`config.mk`:
```
export PLATFORM = asap7
export DESIGN_NAME = result_display_feeder
export DESIGN_NICKNAME = d
export VERILOG_FILES = /design/src/rtl/display_pkg.sv /design/src/rtl/btn_debounce.sv /design/src/rtl/result_display_feeder.sv
export SDC_FILE = /design/constraint.sdc
export NUM_CORES = 1
export LEC_CHECK = 0
export BUFFER_PORTS_ARGS = -buffer_cell BUFx4_ASAP7_75t_R
export CORE_AREA = 1 1 20.8 21
export CORNER = BC
export CTS_CLUSTER_DIAMETER = 20
export CTS_CLUSTER_SIZE = 25
export DETAILED_ROUTE_END_ITERATION = 8
export DIE_AREA = 0 0 21.8 22
export GPL_TIMING_DRIVEN = 0
export PLACE_DENSITY = 0.8
export SYNTH_ARGS = -nofsm -noshare
export SYNTH_HDL_FRONTEND = slang
export SYNTH_HIERARCHICAL = 1
export SYNTH_MINIMUM_KEEP_SIZE = 0
export SYNTH_SLANG_ARGS = --single-unit
export TNS_END_PERCENT = 5
```
`constraint.sdc`:
```
# times in ps, capacitances in fF
create_clock -name clk -period 245 [get_ports clk]
set_clock_uncertainty 10 [all_clocks]
set_input_delay 24.5 -clock clk [delete_from_list [all_inputs] [get_ports clk]]
set_output_delay 24.5 -clock clk [all_outputs]
set_load 1 [all_outputs]
```
`src/rtl/display_pkg.sv`:
```
// Shared display constants so the feeder and the seven-segment decoder agree on
// word width, digit count and scan rate.
package display_pkg;

  localparam int DISP_W               = 16;
  localparam int SEG_DIGITS           = 4;
  localparam int SCAN_DIV_DEFAULT     = 100000;
  localparam int DEBOUNCE_CYC_DEFAULT = 1000000;

  function automatic logic [DISP_W-1:0] pick_half(input logic [2*DISP_W-1:0] word,
                                                  input logic                upper);
    if (upper) begin
      return word[2*DISP_W-1:DISP_W];
    end else begin
      return word[DISP_W-1:0];
    end
  endfunction

endpackage

```
`src/rtl/btn_debounce.sv`:
```
// Pushbutton conditioner: 2-flop synchronizer, stability counter and a
// one-cycle pulse on each accepted press.
module btn_debounce
  import display_pkg::*;
#(
  parameter int DEBOUNCE_CYC = DEBOUNCE_CYC_DEFAULT
) (
  input  logic clk,
  input  logic reset,
  input  logic i_btn,
  output logic o_step
);

  localparam int CNT_W = (DEBOUNCE_CYC > 1) ? $clog2(DEBOUNCE_CYC) : 1;
  localparam logic [CNT_W-1:0] CNT_LAST = CNT_W'(DEBOUNCE_CYC - 1);

  logic             r_sync0;
  logic             r_sync1;
  logic [1:0]       r_sync_vld;
  logic             r_stable;
  logic             r_armed;
  logic [CNT_W-1:0] r_cnt;
  logic             r_step;
  logic             w_differ;
  logic             w_settled;

  assign w_differ  = r_sync1 ^ r_stable;
  assign w_settled = w_differ & (r_cnt == CNT_LAST);
  assign o_step    = r_step;

  // Armed only once a genuine post-reset released sample is seen, so a button
  // held through reset must be released before it can step again.
  always_ff @(posedge clk) begin
    if (reset) begin
      r_sync0    <= 1'b0;
      r_sync1    <= 1'b0;
      r_sync_vld <= 2'b00;
      r_stable   <= 1'b0;
      r_armed    <= 1'b0;
      r_cnt      <= CNT_W'(0);
      r_step     <= 1'b0;
    end else begin
      r_sync0    <= i_btn;
      r_sync1    <= r_sync0;
      r_sync_vld <= {r_sync_vld[0], 1'b1};
      if (!w_differ || w_settled) begin
        r_cnt <= CNT_W'(0);
      end else begin
        r_cnt <= r_cnt + CNT_W'(1);
      end
      if (w_settled) begin
        r_stable <= r_sync1;
      end
      r_armed <= r_armed | (r_sync_vld[1] & ~r_sync1 & ~r_stable);
      r_step  <= w_settled & r_sync1 & r_armed;
    end
  end

endmodule

```
`src/rtl/result_display_feeder.sv`:
```
// Captures write-back results into a FIFO, pops one per debounced button press
// and drives the display word, scan tick and restart pulse for the decoder.
module result_display_feeder
  import display_pkg::*;
#(
  parameter int DATA_W       = 32,
  parameter int DEPTH        = 8,
  parameter int DEBOUNCE_CYC = DEBOUNCE_CYC_DEFAULT,
  parameter int SCAN_DIV     = SCAN_DIV_DEFAULT
) (
  input  logic                     clk,
  input  logic                     reset,
  input  logic                     RegWriteW,
  input  logic [DATA_W-1:0]        ResultW,
  input  logic                     btn_next,
  input  logic                     half_sel,
  output logic [DISP_W-1:0]        disp_value,
  output logic                     disp_valid,
  output logic                     scan_tick,
  output logic                     restart,
  output logic [$clog2(DEPTH):0]   fifo_count,
  output logic                     overflow
);

  localparam int AW = $clog2(DEPTH);
  localparam int CW = AW + 1;
  localparam int PW = $clog2(SCAN_DIV);
  localparam logic [PW-1:0] PRESC_LAST = PW'(SCAN_DIV - 1);

  logic [DATA_W-1:0] r_mem [DEPTH];
  logic [AW-1:0]     r_wr_ptr;
  logic [AW-1:0]     r_rd_ptr;
  logic [CW-1:0]     r_count;
  logic [DATA_W-1:0] r_disp;
  logic              r_disp_valid;
  logic              r_overflow;
  logic              r_half_q;
  logic              r_restart;
  logic              r_scan_tick;
  logic [PW-1:0]     r_presc;
  logic              w_step;
  logic              w_full;
  logic              w_empty;
  logic              w_pop;
  logic              w_push;
  logic              w_drop;

  btn_debounce #(.DEBOUNCE_CYC(DEBOUNCE_CYC)) u_btn (
    .clk    (clk),
    .reset  (reset),
    .i_btn  (btn_next),
    .o_step (w_step)
  );

  assign w_full  = (r_count == CW'(DEPTH));
  assign w_empty = (r_count == CW'(0));
  assign w_pop   = w_step & ~w_empty;
  // A full FIFO still accepts a write when the same cycle frees the head slot.
  assign w_push  = RegWriteW & (~w_full | w_pop);
  assign w_drop  = RegWriteW & w_full & ~w_pop;

  always_ff @(posedge clk) begin
    if (!reset && w_push) begin
      r_mem[r_wr_ptr] <= ResultW;
    end
  end

  always_ff @(posedge clk) begin
    if (reset) begin
      r_wr_ptr <= AW'(0);
      r_rd_ptr <= AW'(0);
      r_count  <= CW'(0);
    end else begin
      if (w_push) begin
        r_wr_ptr <= r_wr_ptr + AW'(1);
      end
      if (w_pop) begin
        r_rd_ptr <= r_rd_ptr + AW'(1);
      end
      case ({w_push, w_pop})
        2'b10:   r_count <= r_count + CW'(1);
        2'b01:   r_count <= r_count - CW'(1);
        default: r_count <= r_count;
      endcase
    end
  end

  always_ff @(posedge clk) begin
    if (reset) begin
      r_disp       <= DATA_W'(0);
      r_disp_valid <= 1'b0;
      r_overflow   <= 1'b0;
      r_half_q     <= 1'b0;
      r_restart    <= 1'b0;
    end else begin
      if (w_pop) begin
        r_disp       <= r_mem[r_rd_ptr];
        r_disp_valid <= 1'b1;
      end
      if (w_drop) begin
        r_overflow <= 1'b1;
      end
      r_half_q  <= half_sel;
      r_restart <= w_pop | (half_sel ^ r_half_q);
    end
  end

  // Free-running scan prescaler; the tick is registered so it is glitch-free.
  always_ff @(posedge clk) begin
    if (reset) begin
      r_presc     <= PW'(0);
      r_scan_tick <= 1'b0;
    end else begin
      if (r_presc == PRESC_LAST) begin
        r_presc <= PW'(0);
      end else begin
        r_presc <= r_presc + PW'(1);
      end
      r_scan_tick <= (r_presc == PRESC_LAST);
    end
  end

  assign disp_value = pick_half(r_disp[2*DISP_W-1:0], half_sel);
  assign disp_valid = r_disp_valid;
  assign scan_tick  = r_scan_tick;
  assign restart    = r_restart;
  assign fifo_count = r_count;
  assign overflow   = r_overflow;

endmodule

```
==> impl_metrics.yaml, run 1 <==
status:
  outcome: "finished clean"
die:
  die_h_um: 22
  start_util_pct: 61.3
  die_w_um: 21.8
  ioPinCount: 61
  core_sq_um: 390
  num_rows: 73
  dieArea_sq_um: 480
layout:
  final_net_count: 2191
  n_fill_cell: 2084
  area_growth_syn_to_layout_pct: 9.85
  utilization_pct: 67.4
  layout_commonest_cell: "DFFHQNx1"
  n_antenna_cell: 0
  mostFrequentLayoutCells: "DFFHQNx1, INVx1, AO21x1, BUFx2, NAND2x1"
  drive_gt1_share_pct: 28.2
timing:
  worstMarginPinSlew_ps: 61.6
  slew_viol_final: 0
  hold_viol: 0
  rsz0062_at_grt: "false"
  fin_crit_sh_pct: 98.5
  finalCriticalPeriod_ps: 241
  setup_viol: 0
  setup-tns-final_ps: 0
  max_freq_mhz: 4150
  slew_headroom_pct: 80.8
critical_path:
  required_ps: 299
  critPathArrivalTime_ps: 295
  cp-start-kind: "flop"
  r2r_cells: 7
  worstSetupPathType: "reg -> reg"
  cp_max_fo: 10
  end_kind: "flop"
run:
  cap_violations: 0
place:
  port_buffers: 59
  dp_hpwl_mm: 4.02
  routabilityCongestion: 0.692
yosys:
  seq_area_frac_synth_pct: 42.3
  synth-seq-cells: 347
  yosysWarnings: 33
  syn_area_sq_um: 239
  netlist_instances: 1934
  synth_nets: 1972
  synth_cell_type_count: 39
  synth_flop_cell: "DFFHQNx1"
  async_reset_ff_share_pct: 0
  syn_area_per_cell_sq_um: 0.124
detailed_routing:
  routed_wl_mm: 5.64
  drt_pass1_iterations: 4
  route.detailed.drc: 0
  dr.first_iter.drc_count: 375
  wl_per_cell_um: 2.45
  drtAntennaViolNets: 0
  vias: 17933
  via_per_inst: 7.80
power_and_ir_drop:
  total_power_uw: 4800
  peakVddDrop_uv: 6530
  p_leak_uw: 0.168
  p_per_area_mw_per_mm2: 18300
clocking:
  cts_max_level: 1
  tritoncts: "built"
  path_clk_slew_ps: 23
  clockBufferDepth: 3
  cts_sinks: 347
  cts_root_buffer: "BUFx4"
  insertion_delay_ps: 74
  cts_resized: 0
  cts_inserted_buffers: 17
global_routing:
  grt_start_max_net_pins: 26
  overflow: 0
  track_usage_pct: 13.9
  first_global_vias: 16213
  grt_pass1_wl_mm: 8.53
hold_path:
  min_path_cells: 5
  hold_path.class: "in -> reg"
cell type report:
cell class | count | area [sq um] | share of cell area (%)
Sequential cell | 347 | 101 | 38.5
Tap cell | 146 | 4.26 | 1.62
Clock buffer | 18 | 2.99 | 1.14
Multi-Input combinational cell | 1122 | 111 | 42.2
Inverter | 309 | 13.5 | 5.15
Buffer | 156 | 13.4 | 5.11
Timing Repair Buffer | 200 | 16.3 | 6.21
worst max-delay path, stage by stage (launching register included):
cell	delay (ps)
DFFHQNx1	57
NAND3x2	30
OA211x2	26
BUFx6f	16
AND2x2	23
BUFx2	27
AO21x1	19
BUFx2	13
cells by family after synthesis:
| group | share of synthesized area, % |
|---|---|
| xor gates and xnor gates | 0.805 |
| DFF | 42.3 |
| buffers and inverters | 11.3 |
| adders and majority gates | 0.0854 |
| and+or+nand+nor | 19.1 |
| AOI/OAI and AO/OA | 26.4 |
flip-flops by register name (all words and copies together) (netlist names):
| name | flops |
|---|---|
| disp_valid | 1 |
| u_btn/r_stable | 1 |
| u_btn/r_sync1 | 1 |
| r_half_q | 1 |
| u_btn/r_sync0 | 1 |
| u_btn/r_cnt | 20 |
| u_btn/o_step | 1 |
| restart | 1 |
| r_disp | 32 |
| u_btn/r_armed | 1 |
| r_wr_ptr | 3 |
| scan_tick | 1 |
| r_presc | 17 |
| overflow | 1 |
| r_mem | 256 |
| r_rd_ptr | 3 |
| u_btn/r_sync_vld | 2 |
| fifo_count | 4 |
synthesized netlist by cell type (all sizes together), types with 21 or more instances:
master,instances,area share [%]
AND2,21,0.84
AND3,161,5.9
AO21,260,9.6
AO32,32,1.6
AOI21,132,6.4
BUF,156,5.6
DFFHQN,347,42
INV,309,5.7
NAND2,162,5.9
NOR2,43,1.6
OA21,26,1.1
OA211,136,6.6
OR3,77,2.8
stage by stage:
stage                     setup WS, ps  instances  instance area, sq um  hold slack, ps
after floorplan                   15.2       1934                   239            9.71
after global placement            7.07       2139                   249            22.8
after detailed placement          6.66       2139                   249            23.0
after CTS                         9.97       2298                   263            1.67
after global routing             0.142       2298                   263           0.683
final                             3.77       2298                   263            2.55
where the power goes:
part / total [uW] / switching [uW] / leakage [uW] / internal (uW)
combinational: 1030 / 460 / 0.113 / 566
sequential: 2810 / 214 / 0.0526 / 2600
clock: 958 / 639 / 0.00259 / 319
total: 4800 / 1310 / 0.168 / 3480
path summary, 6_finish.rpt:
kind	start	endpoint	slack, ps
worst max-delay path	fifo_count[2]$_SDFFE_PP0P_	r_mem[3][16]$_DFFE_PP_	4
worst min-delay path	ResultW[0]	r_mem[2][0]$_DFFE_PP_	3
worst max register to register	fifo_count[2]$_SDFFE_PP0P_	r_mem[3][16]$_DFFE_PP_	4
worst min register to register	u_btn/r_sync0$_SDFF_PP0_	u_btn/r_sync1$_SDFF_PP0_	23
routing by layer:
layer / up-vias / global-route usage (%) / wire length (um)
M3: 1321 / 29.5 / 2790
M5: 2 / 2.11 / 112
M1: 6887 / - / -
M7: - / 0 / 0
M4: 112 / 2.83 / 768
M6: 2 / 0 / 0
M2: 9609 / 32.7 / 1970
repair_timing:
item	4_1_cts	5_1_grt
hold buffers	141	0
hold endpoints to repair	299	0
setup buffers	0	0
Note: power is estimated with default switching activity, not from simulation.
==> inputs of run 2 (changes only) <==
CORE_AREA = 1 1 16 27.3   (was 1 1 20.8 21)
DIE_AREA = 0 0 17 28.3   (was 0 0 21.8 22)
==> impl_metrics.yaml, run 2 (synthesis gave the netlist of run 1 again) <==
clocking:
  cts_inserted_buffers: 17
  insertion_delay_ps: 67
  cts_max_level: 1
  tritoncts: "built"
  postCtsSetupRepairBufs: 0
  cts_sinks: 347
  path_clk_slew_ps: 21
  cts_root_buffer: "BUFx8"
  clockBufferDepth: 3
place:
  placed_area_sq_um: 251
  placed_cells: 2187
  pre_cts_slack_ps: 5.08
  routabilityCongestion: 0.645
  port_buffers: 59
  dp_hpwl_mm: 4.31
layout:
  fin_cells: 2343
  area_growth_syn_to_layout_pct: 11.3
  final_net_count: 2187
  regMostFlops: "r_mem"
  drive_gt1_share_pct: 28.1
  layout_commonest_cell: "DFFHQNx1"
  largest_reg_flops: 256
  n_antenna_cell: 0
  design_area_sq_um: 266
  n_fill_cell: 2027
  reg_top3: "r_mem x256, r_disp x32, u_btn/r_cnt x20"
  mostFrequentLayoutCells: "DFFHQNx1, INVx1, AO21x1, BUFx2, NAND2x1"
global_routing:
  grt_start_max_net_pins: 26
  grt_pass1_wl_mm: 8.93
  track_usage_pct: 14.8
  first_global_vias: 16460
  overflow: 0
critical_path:
  timing.rr.start: "u_btn/r_cnt[0]$_SDFF_PP0_"
  worstSetupPathType: "reg -> reg"
  end_kind: "flop"
  reg2reg_slack_ps: 8
  required_ps: 296
  cp_max_fo: 10
  critPathArrivalTime_ps: 288
  cp-start-kind: "flop"
  r2r_end: "u_btn/r_cnt[13]$_SDFF_PP0_"
  r2r_cells: 6
detailed_routing:
  vias: 17907
  routed_wl_mm: 5.99
  dr.first_iter.drc_count: 420
  via_per_inst: 7.64
  wl_per_cell_um: 2.56
  drt_pass1_iterations: 4
  route.detailed.drc: 0
  drtAntennaViolNets: 0
hold_path:
  min-delay-start: "ResultW[23]"
  min_path_cells: 4
  hold_path.class: "in -> reg"
  worstHoldEndpoint: "r_mem[7][23]$_DFFE_PP_"
die:
  die_w_um: 17
  core_sq_um: 392
  start_util_pct: 61.0
  dieArea_sq_um: 481
  num_rows: 97
  ioPinCount: 61
  die_h_um: 28.3
timing:
  setup_slack_ps: 8.03
  hold-worst-slack_ps: -1.24
  fin_crit_sh_pct: 96.7
  max_freq_mhz: 4220
  worstMarginPinSlew_ps: 65.7
  setup_viol: 0
  slew_viol_final: 0
  setup-tns-final_ps: 0
  finalCriticalPeriod_ps: 237
  rsz0062_at_grt: "false"
  hold_viol: 2
  slew_headroom_pct: 79.5
power_and_ir_drop:
  peakVddDrop_uv: 9180
  p_per_area_mw_per_mm2: 19500
  total_power_uw: 5190
  p_leak_uw: 0.170
run:
  cap_violations: 0
status:
  outcome: "finished with violations"
  violations: "hold timing"
-- run 2: stage by stage --
| step | utilization (%) | hold slack (ps) |
|---|---|---|
| after detailed placement | 64.0 | 23.5 |
| final | 67.9 | -1.24 |
| after global placement | 64.0 | 22.8 |
| after global routing | 67.9 | 0.788 |
| after floorplan | - | 9.71 |
| after CTS | 67.9 | 0.301 |
-- run 2: worst max-delay path by stage --
stage	start	cells after the start	end	slack, ps
2_1_floorplan	u_btn/r_cnt[0]$_SDFF_PP0_	6	u_btn/r_cnt[13]$_SDFF_PP0_	15
3_3_place_gp	u_btn/r_cnt[0]$_SDFF_PP0_	6	u_btn/r_cnt[13]$_SDFF_PP0_	5
3_5_place_dp	u_btn/r_cnt[0]$_SDFF_PP0_	6	u_btn/r_cnt[13]$_SDFF_PP0_	5
4_1_cts	fifo_count[2]$_SDFFE_PP0P_	7	r_mem[3][15]$_DFFE_PP_	7
5_1_grt	fifo_count[2]$_SDFFE_PP0P_	7	r_mem[3][15]$_DFFE_PP_	0.9
6_report	u_btn/r_cnt[0]$_SDFF_PP0_	6	u_btn/r_cnt[13]$_SDFF_PP0_	8
-- run 2: final cells by class --
| class | count | area [sq um] | share of cell area [%] |
|---|---|---|---|
| Timing Repair Buffer | 196 | 16.0 | 6.02 |
| Tap cell | 194 | 5.66 | 2.13 |
| Buffer | 156 | 13.4 | 5.04 |
| Inverter | 309 | 13.5 | 5.08 |
| Sequential cell | 347 | 101 | 38.0 |
| Clock buffer | 18 | 5.25 | 1.97 |
| Clock inverter | 1 | 0.146 | 0.0548 |
| Multi-Input combinational cell | 1122 | 111 | 41.7 |
-- run 2: layer usage --
metal | track usage [%] | routed length [um] | vias to the layer above
M7 | 0 | 0 | -
M1 | - | - | 6880
M6 | 0 | 2 | 0
M4 | 2.15 | 606 | 121
M5 | 2.86 | 160 | 2
M3 | 35.8 | 3400 | 1098
M2 | 30.0 | 1820 | 9806
-- run 2: power breakdown --
part	internal, uW	switching (uW)	total, uW
Combinational	576	466	1040
Sequential	2610	216	2830
Clock	612	714	1330
Total	3800	1400	5190
-- run 2: critical path: stages, from the launching register on --
cell and delay, ps:
DFFHQNx1 49, OR5x1 45, OR3x1 30, BUFx6f 18, OR4x2 36, XOR2x2 26, AND2x2 14
-- run 2: what timing repair did --
action / 4_1_cts / 5_1_grt
setup endpoints to repair: 0 / 5
hold endpoints to repair: 279 / 0
hold buffers: 137 / 0
gates resized for setup: 0 / 1
==> inputs of run 3 (changes only) <==
CTS_CLUSTER_DIAMETER = not set   (was 20)
HOLD_SLACK_MARGIN = 12.0   (was not set)
SKIP_CTS_REPAIR_TIMING = 1   (was not set)
==> impl_metrics.yaml, run 3 (synthesis gave the netlist of run 1 again) <==
critical_path:
  worstSetupPathType: "reg -> reg"
  critPathArrivalTime_ps: 291
  slowest_delay_ps: 57
  required_ps: 296
  end_kind: "flop"
  cp_slowest_cell: "DFFHQNx1"
  crit_chain: "NAND3x2 -> OA211x2 -> BUFx6f -> AND2x2 -> BUFx2 -> AO21x1 -> BUFx2"
  cp_max_fo: 10
  cp-start-kind: "flop"
  worst_path_most_repeated_cell: "BUFx2"
layout:
  reg_top3: "r_mem x256, r_disp x32, u_btn/r_cnt x20"
  area_growth_syn_to_layout_pct: 12.4
  regMostFlops: "r_mem"
  drive_gt1_share_pct: 28.8
  mostFrequentLayoutCells: "DFFHQNx1, INVx1, BUFx2, AO21x1, NAND2x1"
  n_fill_cell: 2013
  largest_reg_flops: 256
  n_antenna_cell: 0
  final_net_count: 2204
  layout_commonest_cell: "DFFHQNx1"
die:
  core_sq_um: 392
  dieArea_sq_um: 481
  die_h_um: 28.3
  die_w_um: 17
  ioPinCount: 61
  num_rows: 97
  start_util_pct: 61.0
place:
  routabilityCongestion: 0.645
  pre_cts_slack_ps: 5.08
  dp_hpwl_mm: 4.31
  port_buffers: 59
global_routing:
  grt-busiest-layer: "M3"
  first_global_vias: 15817
  overflow: 0
  grtUsagem4_pct: 2.46
  grt_start_max_net_pins: 26
  globalRoutem2Util_pct: 29.3
  use_m3_pct: 34.5
  track_usage_pct: 14.4
  grt_pass1_wl_mm: 8.68
timing:
  worstMarginPinSlew_ps: 65.3
  finalCriticalPeriod_ps: 240
  setup-tns-final_ps: 0
  setup_slack_ps: 4.98
  slew_headroom_pct: 79.6
  setup_viol: 0
  max_freq_mhz: 4170
  fin_crit_sh_pct: 98.0
  slew_viol_final: 0
  rsz0062_at_grt: "false"
  hold_viol: 0
power_and_ir_drop:
  p_leak_uw: 0.172
  peakVddDrop_uv: 10000
  p_per_area_mw_per_mm2: 19700
  total_power_uw: 5280
clocking:
  clockBufferDepth: 3
  insertion_delay_ps: 72
  cts_max_level: 1
  cts_sinks: 347
  path_clk_slew_ps: 20
  tritoncts: "built"
  cts_root_buffer: "BUFx8"
  cts_inserted_buffers: 18
detailed_routing:
  wl_per_cell_um: 2.55
  drtAntennaViolNets: 0
  routed_wl_mm: 6.02
  drt_pass1_iterations: 4
  vias: 17983
  route.detailed.drc: 0
  via_per_inst: 7.60
  dr.first_iter.drc_count: 345
hold_path:
  hold_path.class: "in -> reg"
status:
  outcome: "finished clean"
run:
  cap_violations: 0
-- run 3: final cells by class --
cell class	count	area, sq um	share of cell area (%)
multi-input cells	1122	111	41.3
well taps	194	5.66	2.11
flip-flops and latches	347	101	37.7
clock inverters	2	0.816	0.304
clock buffers	23	5.90	2.20
plain buffers	156	13.4	5.00
repair buffers	212	17.2	6.40
inverters	309	13.5	5.03
-- run 3: path summary, 6_finish.rpt --
kind              depth (start not counted)                       start  slack (ps)                  endpoint
setup / recovery                          7  fifo_count[2]$_SDFFE_PP0P_           5     r_mem[7][8]$_DFFE_PP_
hold / removal                            5                    half_sel          16       r_half_q$_SDFF_PP0_
setup reg to reg                          7  fifo_count[2]$_SDFFE_PP0P_           5     r_mem[7][8]$_DFFE_PP_
hold reg to reg                           1    u_btn/r_sync0$_SDFF_PP0_          23  u_btn/r_sync1$_SDFF_PP0_
-- run 3: where the power goes --
| part | internal, uW | total [uW] | switching [uW] |
|---|---|---|---|
| Clock | 689 | 1450 | 761 |
| Combinational | 548 | 1000 | 456 |
| Sequential | 2610 | 2830 | 216 |
| Total | 3850 | 5280 | 1430 |
-- run 3: through the flow --
step / std cells / cell area, sq um / utilization (%) / hold slack [ps]
2_1_floorplan: 1934 / 239 / - / 9.71
3_3_place_gp: 2187 / 251 / 64.0 / 22.8
3_5_place_dp: 2187 / 251 / 64.0 / 23.5
4_1_cts: 2212 / 257 / 65.7 / -43.5
5_1_grt: 2365 / 269 / 68.5 / 15.6
6_report: 2365 / 269 / 68.5 / 15.9
-- run 3: critical path: cells and delay by family, from the launching register on --
kind,cells,cell delay [ps]
buffers and inverters,3,55
flip-flops,1,57
AND/OR/NAND/NOR,2,52
AO/OA/AOI/OAI,2,44
-- run 3: routing by layer --
layer | up-vias | share of wire, % | wire length (um)
M2 | 9763 | 30 | 1810
M1 | 6919 | - | -
M5 | 2 | 2.9 | 174
M4 | 114 | 11 | 642
M3 | 1185 | 56 | 3390
M7 | - | 0 | 0
M6 | 0 | 0.017 | 1
